$ cat config.mk
export PLATFORM = ihp-sg13g2
export DESIGN_NAME = remote_cmd_sequencer
export DESIGN_NICKNAME = d
export VERILOG_FILES = /design/src/rtl/remote_cmd_sequencer.sv
export SDC_FILE = /design/constraint.sdc
export NUM_CORES = 1
export LEC_CHECK = 0
export ABC_AREA = 0
export BUFFER_PORTS_ARGS = -buffer_cell sg13g2_buf_2
export CORE_MARGIN = 20
export CORE_UTILIZATION = 32
export CTS_BUF_LIST = sg13g2_buf_4
export DETAILED_ROUTE_END_ITERATION = 10
export GPL_ROUTABILITY_DRIVEN = 0
export PLACE_DENSITY = 0.55
export SLEW_MARGIN = 20
export SYNTH_ARGS = -nofsm -noshare
export SYNTH_HDL_FRONTEND = slang
export SYNTH_SLANG_ARGS = --single-unit
$ cat constraint.sdc
create_clock -name clk -period 2.15 [get_ports clk]
set_clock_uncertainty 0.2 [all_clocks]
set_input_delay 0 -clock clk [delete_from_list [all_inputs] [get_ports clk]]
set_output_delay 0 -clock clk [all_outputs]
set_load 0.02 [all_outputs]
$ cat src/rtl/remote_cmd_sequencer.sv
// IR remote key sequencer: repeat filter, key FIFO, and a BCD entry FSM that
// commits the typed number to a valid/ready consumer.
module remote_cmd_sequencer #(
  parameter int          DIGITS     = 4,
  parameter int          FIFO_DEPTH = 4,
  parameter logic [7:0]  KEY_OK     = 8'h12,
  parameter logic [7:0]  KEY_CLR    = 8'h10,
  parameter logic [15:0] HOLDOFF    = 16'd5000,
  parameter logic [23:0] TIMEOUT    = 24'd500000
) (
  input  logic                clk,
  input  logic                rst,
  input  logic [7:0]          key_code,
  input  logic                key_valid,
  output logic [4*DIGITS-1:0] cmd_value,
  output logic                cmd_valid,
  input  logic                cmd_ready,
  output logic [4*DIGITS-1:0] entry,
  output logic [2:0]          digit_cnt,
  output logic                key_drop,
  output logic                key_err,
  output logic                timeout
);

  localparam int CW = 4 * DIGITS;
  localparam int AW = $clog2(FIFO_DEPTH);

  typedef enum logic [1:0] {IDLE, ENTRY, COMMIT} state_t;

  function automatic logic [15:0] hold_sat_inc(input logic [15:0] cnt);
    return (cnt < HOLDOFF) ? cnt + 16'd1 : HOLDOFF;
  endfunction

  state_t          state, state_nxt;
  logic [7:0]      last_key;
  logic [15:0]     hold_cnt;
  logic [23:0]     idle_cnt, idle_nxt;
  logic [7:0]      fifo_mem [FIFO_DEPTH];
  logic [AW:0]     wr_ptr, rd_ptr;
  logic            empty, full, is_repeat, key_in, push, pop;
  logic [7:0]      pop_key;
  logic [CW-1:0]   entry_nxt, cmd_value_nxt;
  logic [2:0]      cnt_nxt;
  logic            cmd_valid_nxt, err_nxt, tmo_nxt;

  assign empty     = (wr_ptr == rd_ptr);
  assign full      = (wr_ptr[AW] != rd_ptr[AW]) && (wr_ptr[AW-1:0] == rd_ptr[AW-1:0]);
  assign is_repeat = (key_code == last_key) && (hold_cnt < HOLDOFF);
  assign key_in    = key_valid && !is_repeat;
  assign pop       = !empty && (state != COMMIT);
  // A full FIFO still accepts a key when the head leaves on the same edge.
  assign push      = key_in && (!full || pop);
  assign pop_key   = fifo_mem[rd_ptr[AW-1:0]];

  always_ff @(posedge clk) begin
    if (push) fifo_mem[wr_ptr[AW-1:0]] <= key_code;
  end

  always_ff @(posedge clk or posedge rst) begin
    if (rst) begin
      wr_ptr   <= '0;
      rd_ptr   <= '0;
      last_key <= 8'hFF;
      hold_cnt <= '0;
      key_drop <= 1'b0;
    end else begin
      if (push) wr_ptr <= wr_ptr + 1'b1;
      if (pop)  rd_ptr <= rd_ptr + 1'b1;
      if (key_in) begin
        last_key <= key_code;
        hold_cnt <= '0;
      end else begin
        hold_cnt <= hold_sat_inc(hold_cnt);
      end
      key_drop <= key_in && full && !pop;
    end
  end

  always_ff @(posedge clk or posedge rst) begin
    if (rst) state <= IDLE;
    else     state <= state_nxt;
  end

  always_comb begin
    state_nxt     = state;
    entry_nxt     = entry;
    cnt_nxt       = digit_cnt;
    cmd_value_nxt = cmd_value;
    cmd_valid_nxt = cmd_valid;
    idle_nxt      = idle_cnt;
    err_nxt       = 1'b0;
    tmo_nxt       = 1'b0;
    case (state)
      COMMIT: begin
        if (cmd_valid && cmd_ready) begin
          cmd_valid_nxt = 1'b0;
          entry_nxt     = '0;
          cnt_nxt       = '0;
          state_nxt     = IDLE;
        end
      end
      default: begin
        if (pop) begin
          idle_nxt = '0;
          if (pop_key <= 8'h09) begin
            if (digit_cnt < 3'(DIGITS)) begin
              entry_nxt = {entry[CW-5:0], pop_key[3:0]};
              cnt_nxt   = digit_cnt + 3'd1;
              state_nxt = ENTRY;
            end else begin
              err_nxt = 1'b1;
            end
          end else if (pop_key == KEY_CLR) begin
            entry_nxt = '0;
            cnt_nxt   = '0;
            state_nxt = IDLE;
          end else if (pop_key == KEY_OK) begin
            if (digit_cnt != 3'd0) begin
              cmd_value_nxt = entry;
              cmd_valid_nxt = 1'b1;
              state_nxt     = COMMIT;
            end else begin
              err_nxt = 1'b1;
            end
          end else begin
            err_nxt = 1'b1;
          end
        end else if (state == ENTRY) begin
          if (idle_cnt == TIMEOUT) begin
            entry_nxt = '0;
            cnt_nxt   = '0;
            state_nxt = IDLE;
            tmo_nxt   = 1'b1;
            idle_nxt  = '0;
          end else begin
            idle_nxt = idle_cnt + 24'd1;
          end
        end
      end
    endcase
  end

  always_ff @(posedge clk or posedge rst) begin
    if (rst) begin
      entry     <= '0;
      digit_cnt <= '0;
      cmd_value <= '0;
      cmd_valid <= 1'b0;
      idle_cnt  <= '0;
      key_err   <= 1'b0;
      timeout   <= 1'b0;
    end else begin
      entry     <= entry_nxt;
      digit_cnt <= cnt_nxt;
      cmd_value <= cmd_value_nxt;
      cmd_valid <= cmd_valid_nxt;
      idle_cnt  <= idle_nxt;
      key_err   <= err_nxt;
      timeout   <= tmo_nxt;
    end
  end

endmodule

==> metrics.txt, run 1 <==
power share of the clock group=20.1%; Reg clk slew, reported paths=around 30 ps; Post-Syn Instances=between 500 and 600; Nets=about 680; reg2reg setup slack=approximately 200 ps; Hold Fails Final Rpt=0; register bit total from synthesis=roughly 120; Lkg Pwr=roughly 1300 nW; synth warn=1; Antenna Violating Nets Remaining=0; internal power=about 0.0055 W; part of the power in registers=between 50% and 60%; Design Power=a little over 0.007 W; Finish-stage setup viols=0; uppermost routed layer=Metal4; setup TNS=0 ps; worst hold-check path type=in -> reg; 1st-iter DRT viols=approximately 130; pin count of the biggest net entering global routing=17; hpwl dp=about 13,000 um; CP startpoint=key_code[5]; max-fanout violation count=1; number of vias per cell=5.86; clk sinks=between 100 and 150; kind of end point of the critical path=register; Wirelength per Cell=approximately 26 um; RR Startpoint=rd_ptr[0]; H-Tree Depth=5; sw frac=about a quarter; Clock Path Buffers=3; DRC viols=0; first-pass GRT wire length=28,500 um; fillcell total=approximately 2,000; peak supply drop=approximately 4.3 mV; Slew @ Worst Pin=approximately 650 ps; Metal2 Routed Length=9960 um; fmax=approximately 500 MHz; DR WL Metal3=~7700 um; Ports=51; Tap Count=0; PortBufs=50; post-synthesis sequential area ratio=57.2%; Final Max Tran Viols=0; CP endpoint=fifo_mem[1][1]; CP required=~2200 ps; Tmin final=~2000 ps; CTS buffer count=49; RSZ-0062 raised after global routing=false; status=complete, but fails checks; number of cell rows=47; Die Wd=222 um; maxcap violations=0; Root Buffer=buf_4; layout cell share with drive strength beyond 1=~16%; die area=roughly 50,000 um^2; pwr/cell area=around 590 nW/um^2; die height=between 200 and 250 um; Reg2Reg Depth=7; mapped cell area=between 10,000 and 15,000 um^2; Max-slew headroom=between 70% and 80%; grt ovf=0; Critical Path Source Type=input pin; vias in the first global route=between 4,000 and 5,000; total track usage=under 10%; Worst Path Max Fanout=8; DR pass1 iterations=4; failing checks=max-fanout violations; Switch Pwr=approximately 0.0017 W; Ant. Diodes=0; Netlist cell types=34; Area growth syn-to-layout=15.7%; final wirelength=~18,000 um; CTS tree=built; Comb power frac=between 20% and 30%; initial antenna violation count=0; post-route clock period utilization=94.0%; WP data arrival=2080 ps; critical path type=in -> reg; routed vias=3,953; reg2reg end=cmd_value[15]; CORE AREA=between 30,000 and 40,000 um^2; mean post-synth cell area=20.6 um^2; Starting Density=32.9%; Metal4 wire length=between 150 and 200 um; clock latency on the worst-skew pair=between 300 and 400 ps
==> flip-flops by register name, indices dropped and copies added (netlist names) <==
register,flops
fifo_mem,32
idle_cnt,24
cmd_value,16
entry,16
hold_cnt,13
last_key,8
digit_cnt,3
rd_ptr,3
wr_ptr,3
state,2
cmd_valid,1
key_drop,1
key_err,1
timeout,1
==> logic make-up (layout without fill, tap and decap cells) <==
family	after synthesis	count (layout)	share of synthesized area (%)
xor gates and xnor gates	44	44	6.01
other	1	32	0.0683
and+or+nand+nor	176	176	14.9
muxes	70	70	12.9
AOI/OAI and AO/OA	43	43	4.07
buffers and inverters	57	185	4.82
DFF	124	124	57.2
==> power groups by stage <==
stage,registers (W),logic (W),clock network [W]
after floorplan,0.00395,0.00164,0
after global placement,0.00401,0.00173,0
after detailed placement,0.00401,0.00175,0
after CTS,0.00398,0.00178,0.00147
after global routing,0.00402,0.00196,0.00159
final,0.00397,0.00178,0.00144
==> worst min path at each step <==
stage | startpoint | endpoint | cells after the start
after floorplan | key_code[1] | last_key[1] | 1
after global placement | key_code[7] | last_key[7] | 2
after detailed placement | key_code[7] | last_key[7] | 2
after CTS | key_code[0] | last_key[0] | 3
after global routing | key_code[4] | fifo_mem[2][4] | 3
final | key_code[4] | fifo_mem[2][4] | 3
==> cells in the final DEF, fill, tap and decap left out, types with 17 or more instances in the layout <==
cell type	Yosys	layout
tiehi	1	32
buf_4	3	49
nand3_1	19	19
inv_1	23	27
xnor2_1	21	21
nor2_1	45	45
nand4_1	17	17
dfrbpq_1	124	124
nand2_1	21	21
xor2_1	23	23
buf_2	5	56
and2_1	24	24
o21ai_1	23	23
mux2_1	65	65
dlygate4sd3_1	0	22
buf_1	22	31
==> area by class of cell <==
| type | instances | area [um^2] | area share, % |
|---|---|---|---|
| clock buffers | 49 | 711 | 5.79 |
| clock inverters | 4 | 21.8 | 0.177 |
| inverters | 23 | 125 | 1.02 |
| multi-input cells | 333 | 4030 | 32.8 |
| flip-flops and latches | 124 | 6070 | 49.4 |
| tie cells | 32 | 232 | 1.89 |
| repair buffers | 109 | 1090 | 8.89 |
==> metrics by stage <==
stage / hold slack [ps] / utilization (%) / worst slack (ps) / cells / area [um^2]
after global placement: 4.86 / 34.6 / 188 / 599 / 11200
after floorplan: -128 / - / 154 / 546 / 10800
final: 46.9 / 38.0 / 129 / 674 / 12300
after CTS: 1.53 / 37.8 / 133 / 670 / 12200
after detailed placement: 16.4 / 34.6 / 143 / 599 / 11200
after global routing: 3.04 / 38.0 / 7.67 / 674 / 12300
==> synthesized netlist by cell type <==
cell	instances	area, um^2
buf_8	2	47.2
nand2b_1	11	99.8
a22oi_1	1	10.8
mux2_1	65	1180
buf_1	22	160
a221oi_1	6	87.1
buf_16	2	90.7
a21oi_1	11	99.8
xnor2_1	21	305
nor4_2	1	21.8
or3_1	1	12.7
xor2_1	23	334
nor3_1	9	81.6
buf_2	5	45.4
and2_1	24	218
tiehi	1	7.26
nor2_1	45	327
inv_1	23	125
nand2_1	21	152
and3_1	1	12.7
or2_1	2	18.1
nor4_1	9	98.0
dfrbpq_1	124	6070
nand3_1	19	172
a21o_1	2	25.4
and4_1	2	29.0
nand3b_1	1	12.7
nand4_1	17	185
buf_4	3	43.5
mux4_1	5	191
or4_1	5	72.6
o21ai_1	23	209
nor2b_1	7	63.5
nor2_2	1	10.9
==> metal layers <==
metal / GRT usage, % / vias up
Metal5: 0 / -
Metal4: 0 / 0
Metal3: 7.99 / 39
Metal2: 12.5 / 1753
Metal1: - / 2161
==> worst max-delay path, cell delays in order <==
cell           delay (ps)
dlygate4sd3_1         350
dlygate4sd3_1         380
buf_2                 110
xor2_1                110
nand4_1                70
nor2_1                 70
a21oi_1               160
nand4_1               590
mux2_1                250
==> timing repair <==
action | CTS | global route
setup buffers | 0 | 0
setup endpoints to repair | 0 | 9
hold endpoints to repair | 59 | 6
resized for setup | 0 | 2
hold buffers | 18 | 4
Note: power is estimated with default switching activity, not from simulation.
==> run 2: changes to the inputs <==
--- a/config.mk
+++ b/config.mk
@@ -7,6 +7,7 @@
 export LEC_CHECK = 0
 export ABC_AREA = 0
 export BUFFER_PORTS_ARGS = -buffer_cell sg13g2_buf_2
+export CORE_ASPECT_RATIO = 0.6
 export CORE_MARGIN = 20
 export CORE_UTILIZATION = 32
 export CTS_BUF_LIST = sg13g2_buf_4
==> run 2 against run 1 <==
The flow still finishes with violations (max-fanout violations). Global-route usage rose by 0.23 points. Worst hold slack got worse by 19 ps. Power rose by 0.69%. Combinational power barely moved. First-iteration DRC count rose by 6.4%. Count of clock-buffer cells in the layout did not move. Sequential power barely moved. Critical path depth fell by 3. Critical path type is now reg -> reg. Critical endpoint is now cmd_value[14]. Largest cell class unchanged.
==> metrics.txt, run 2 (synthesis gave the netlist of run 1 again) <==
status=complete, but fails checks; failing checks=max-fanout violations; Hold Fails Final Rpt=0; Area growth syn-to-layout=15.4%; first-pass GRT wire length=30,900 um; final worst setup slack=around 140 ps; initial antenna violation count=0; Critical Path Source Type=register; pwr/cell area=approximately 590 nW/um^2; WP data arrival=2070 ps; CP startpoint=rd_ptr[0]; fmax=~500 MHz; critical path type=reg -> reg; design area=approximately 12,000 um^2; Worst Hold Slack=approximately 28 ps; fillcell total=between 1,500 and 2,000; vias in the first global route=about 4,500; routed vias=between 4,000 and 5,000; grt ovf=0; kind of end point of the critical path=register; Area after DPL=between 10,000 and 15,000 um^2; Finish-stage setup viols=0; DR pass1 iterations=4; number of vias per cell=between 6 and 7; Reg clk slew, reported paths=about 40 ps; PortBufs=50; Final Max Tran Viols=0; layout cell share with drive strength beyond 1=~16%; post-route clock period utilization=between 90 and 100%; leading cell types in the layout, fill and taps excluded=dfrbpq_1 (124), mux2_1 (65), buf_2 (54); Antenna Violating Nets Remaining=0; Root Buffer=buf_4; clk sinks=roughly 120; maxcap violations=0; crit-path cells=mux4_1 > or2_1 > nor4_1 > nand4_1 > buf_1 > mux2_1; CP bufs+invs=1; Slew @ Worst Pin=roughly 680 ps; Ports=just over 50; Post-CTS Setup Bufs=0; clock latency on the worst-skew pair=around 370 ps; setup TNS=0 ps; die height=about 180 um; Die Wd=about 280 um; post-layout util=38.4%; Tmin final=2010 ps; H-Tree Depth=5; Worst Path Max Fanout=8; Starting Density=roughly 33%; Clock Path Buffers=3; total track usage=under 10%; RR Startpoint=rd_ptr[0]; CTS tree=built; final wirelength=around 19,000 um; CTS buffer count=49; peak supply drop=approximately 4.6 mV; CORE AREA=approximately 32,000 um^2; Min-Delay Startpoint=key_code[2]; CP required=2200 ps; Ant. Diodes=0; number of cell rows=36; CP peak stage delay=roughly 370 ps; max-fanout violation count=1; worst hold-check path type=in -> reg; Wirelength per Cell=28.3 um; Nets=around 690; Tap Count=0; Lkg Pwr=approximately 1300 nW; Largest register FFs=32; family with the most delay on the worst path=simple AND/OR/NAND/NOR gates; DRC viols=0; most common cell after layout, fill and taps aside=dfrbpq_1; RSZ-0062 raised after global routing=false; hpwl dp=14,400 um; Max-slew headroom=~73%; Place WS=between 90 and 100 ps; Slowest-stage cell, CP=dfrbpq_1; pin count of the biggest net entering global routing=17; 1st-iter DRT viols=~130; die area=between 40,000 and 50,000 um^2
## run 2: cell count changes in the layout (fill, tap and decap cells not counted)
cell,before,now
buf_1,31,39
buf_2,56,54
dlygate4sd3_1,22,18
## run 2: path summary, 6_finish.rpt
kind / slack [ps] / to / depth (start not counted)
worst max-delay path: 140 / cmd_value[14] / 6
worst min-delay path: 30 / last_key[2] / 3
worst max register to register: 140 / cmd_value[14] / 6
worst min register to register: 90 / wr_ptr[2] / 1
max in group asynchronous: 1050 / last_key[1] / 5
min in group asynchronous: 160 / key_drop / 3
## run 2: timing repair
action                                 4_1_cts  5_1_grt
gates resized for setup                      0        0
setup endpoints to repair                    0        3
endpoints found under the hold margin       55        0
hold buffers                                18        0
## run 2: power breakdown
| group | total, W | switching [W] | internal [W] |
|---|---|---|---|
| logic | 0.00180 | 0.000884 | 0.000917 |
| clock network | 0.00146 | 0.000628 | 0.000835 |
| registers | 0.00398 | 0.000227 | 0.00375 |
| total | 0.00724 | 0.00174 | 0.00550 |
## run 2: per-layer routing
metal	GRT usage, %	vias to the layer above	routed length (um)
Metal1	-	2153	-
Metal2	11.3	1886	9380
Metal3	9.77	34	9650
Metal4	0	0	107
Metal5	0	-	0
## run 2: final cells by class
type                       instances  area [um^2]  share of cell area, %
clock buffer                      49          711                   5.80
clock inverter                     4         21.8                  0.178
inverter                          23          125                   1.02
multi-input combinational        333         4030                   32.9
sequential                       124         6070                   49.5
tie                               32          232                   1.89
timing repair buffer             111         1070                   8.70
## run 2: tightest hold or removal path, stage by stage
cell           delay (ps)
dlygate4sd3_1         340
buf_2                 130
o21ai_1                80
## run 2: per-stage QoR
stage          std cells  power, W
6_report             676   0.00724
5_1_grt              676   0.00761
4_1_cts              676   0.00730
3_5_place_dp         605   0.00581
3_3_place_gp         605   0.00578
2_1_floorplan        546   0.00559
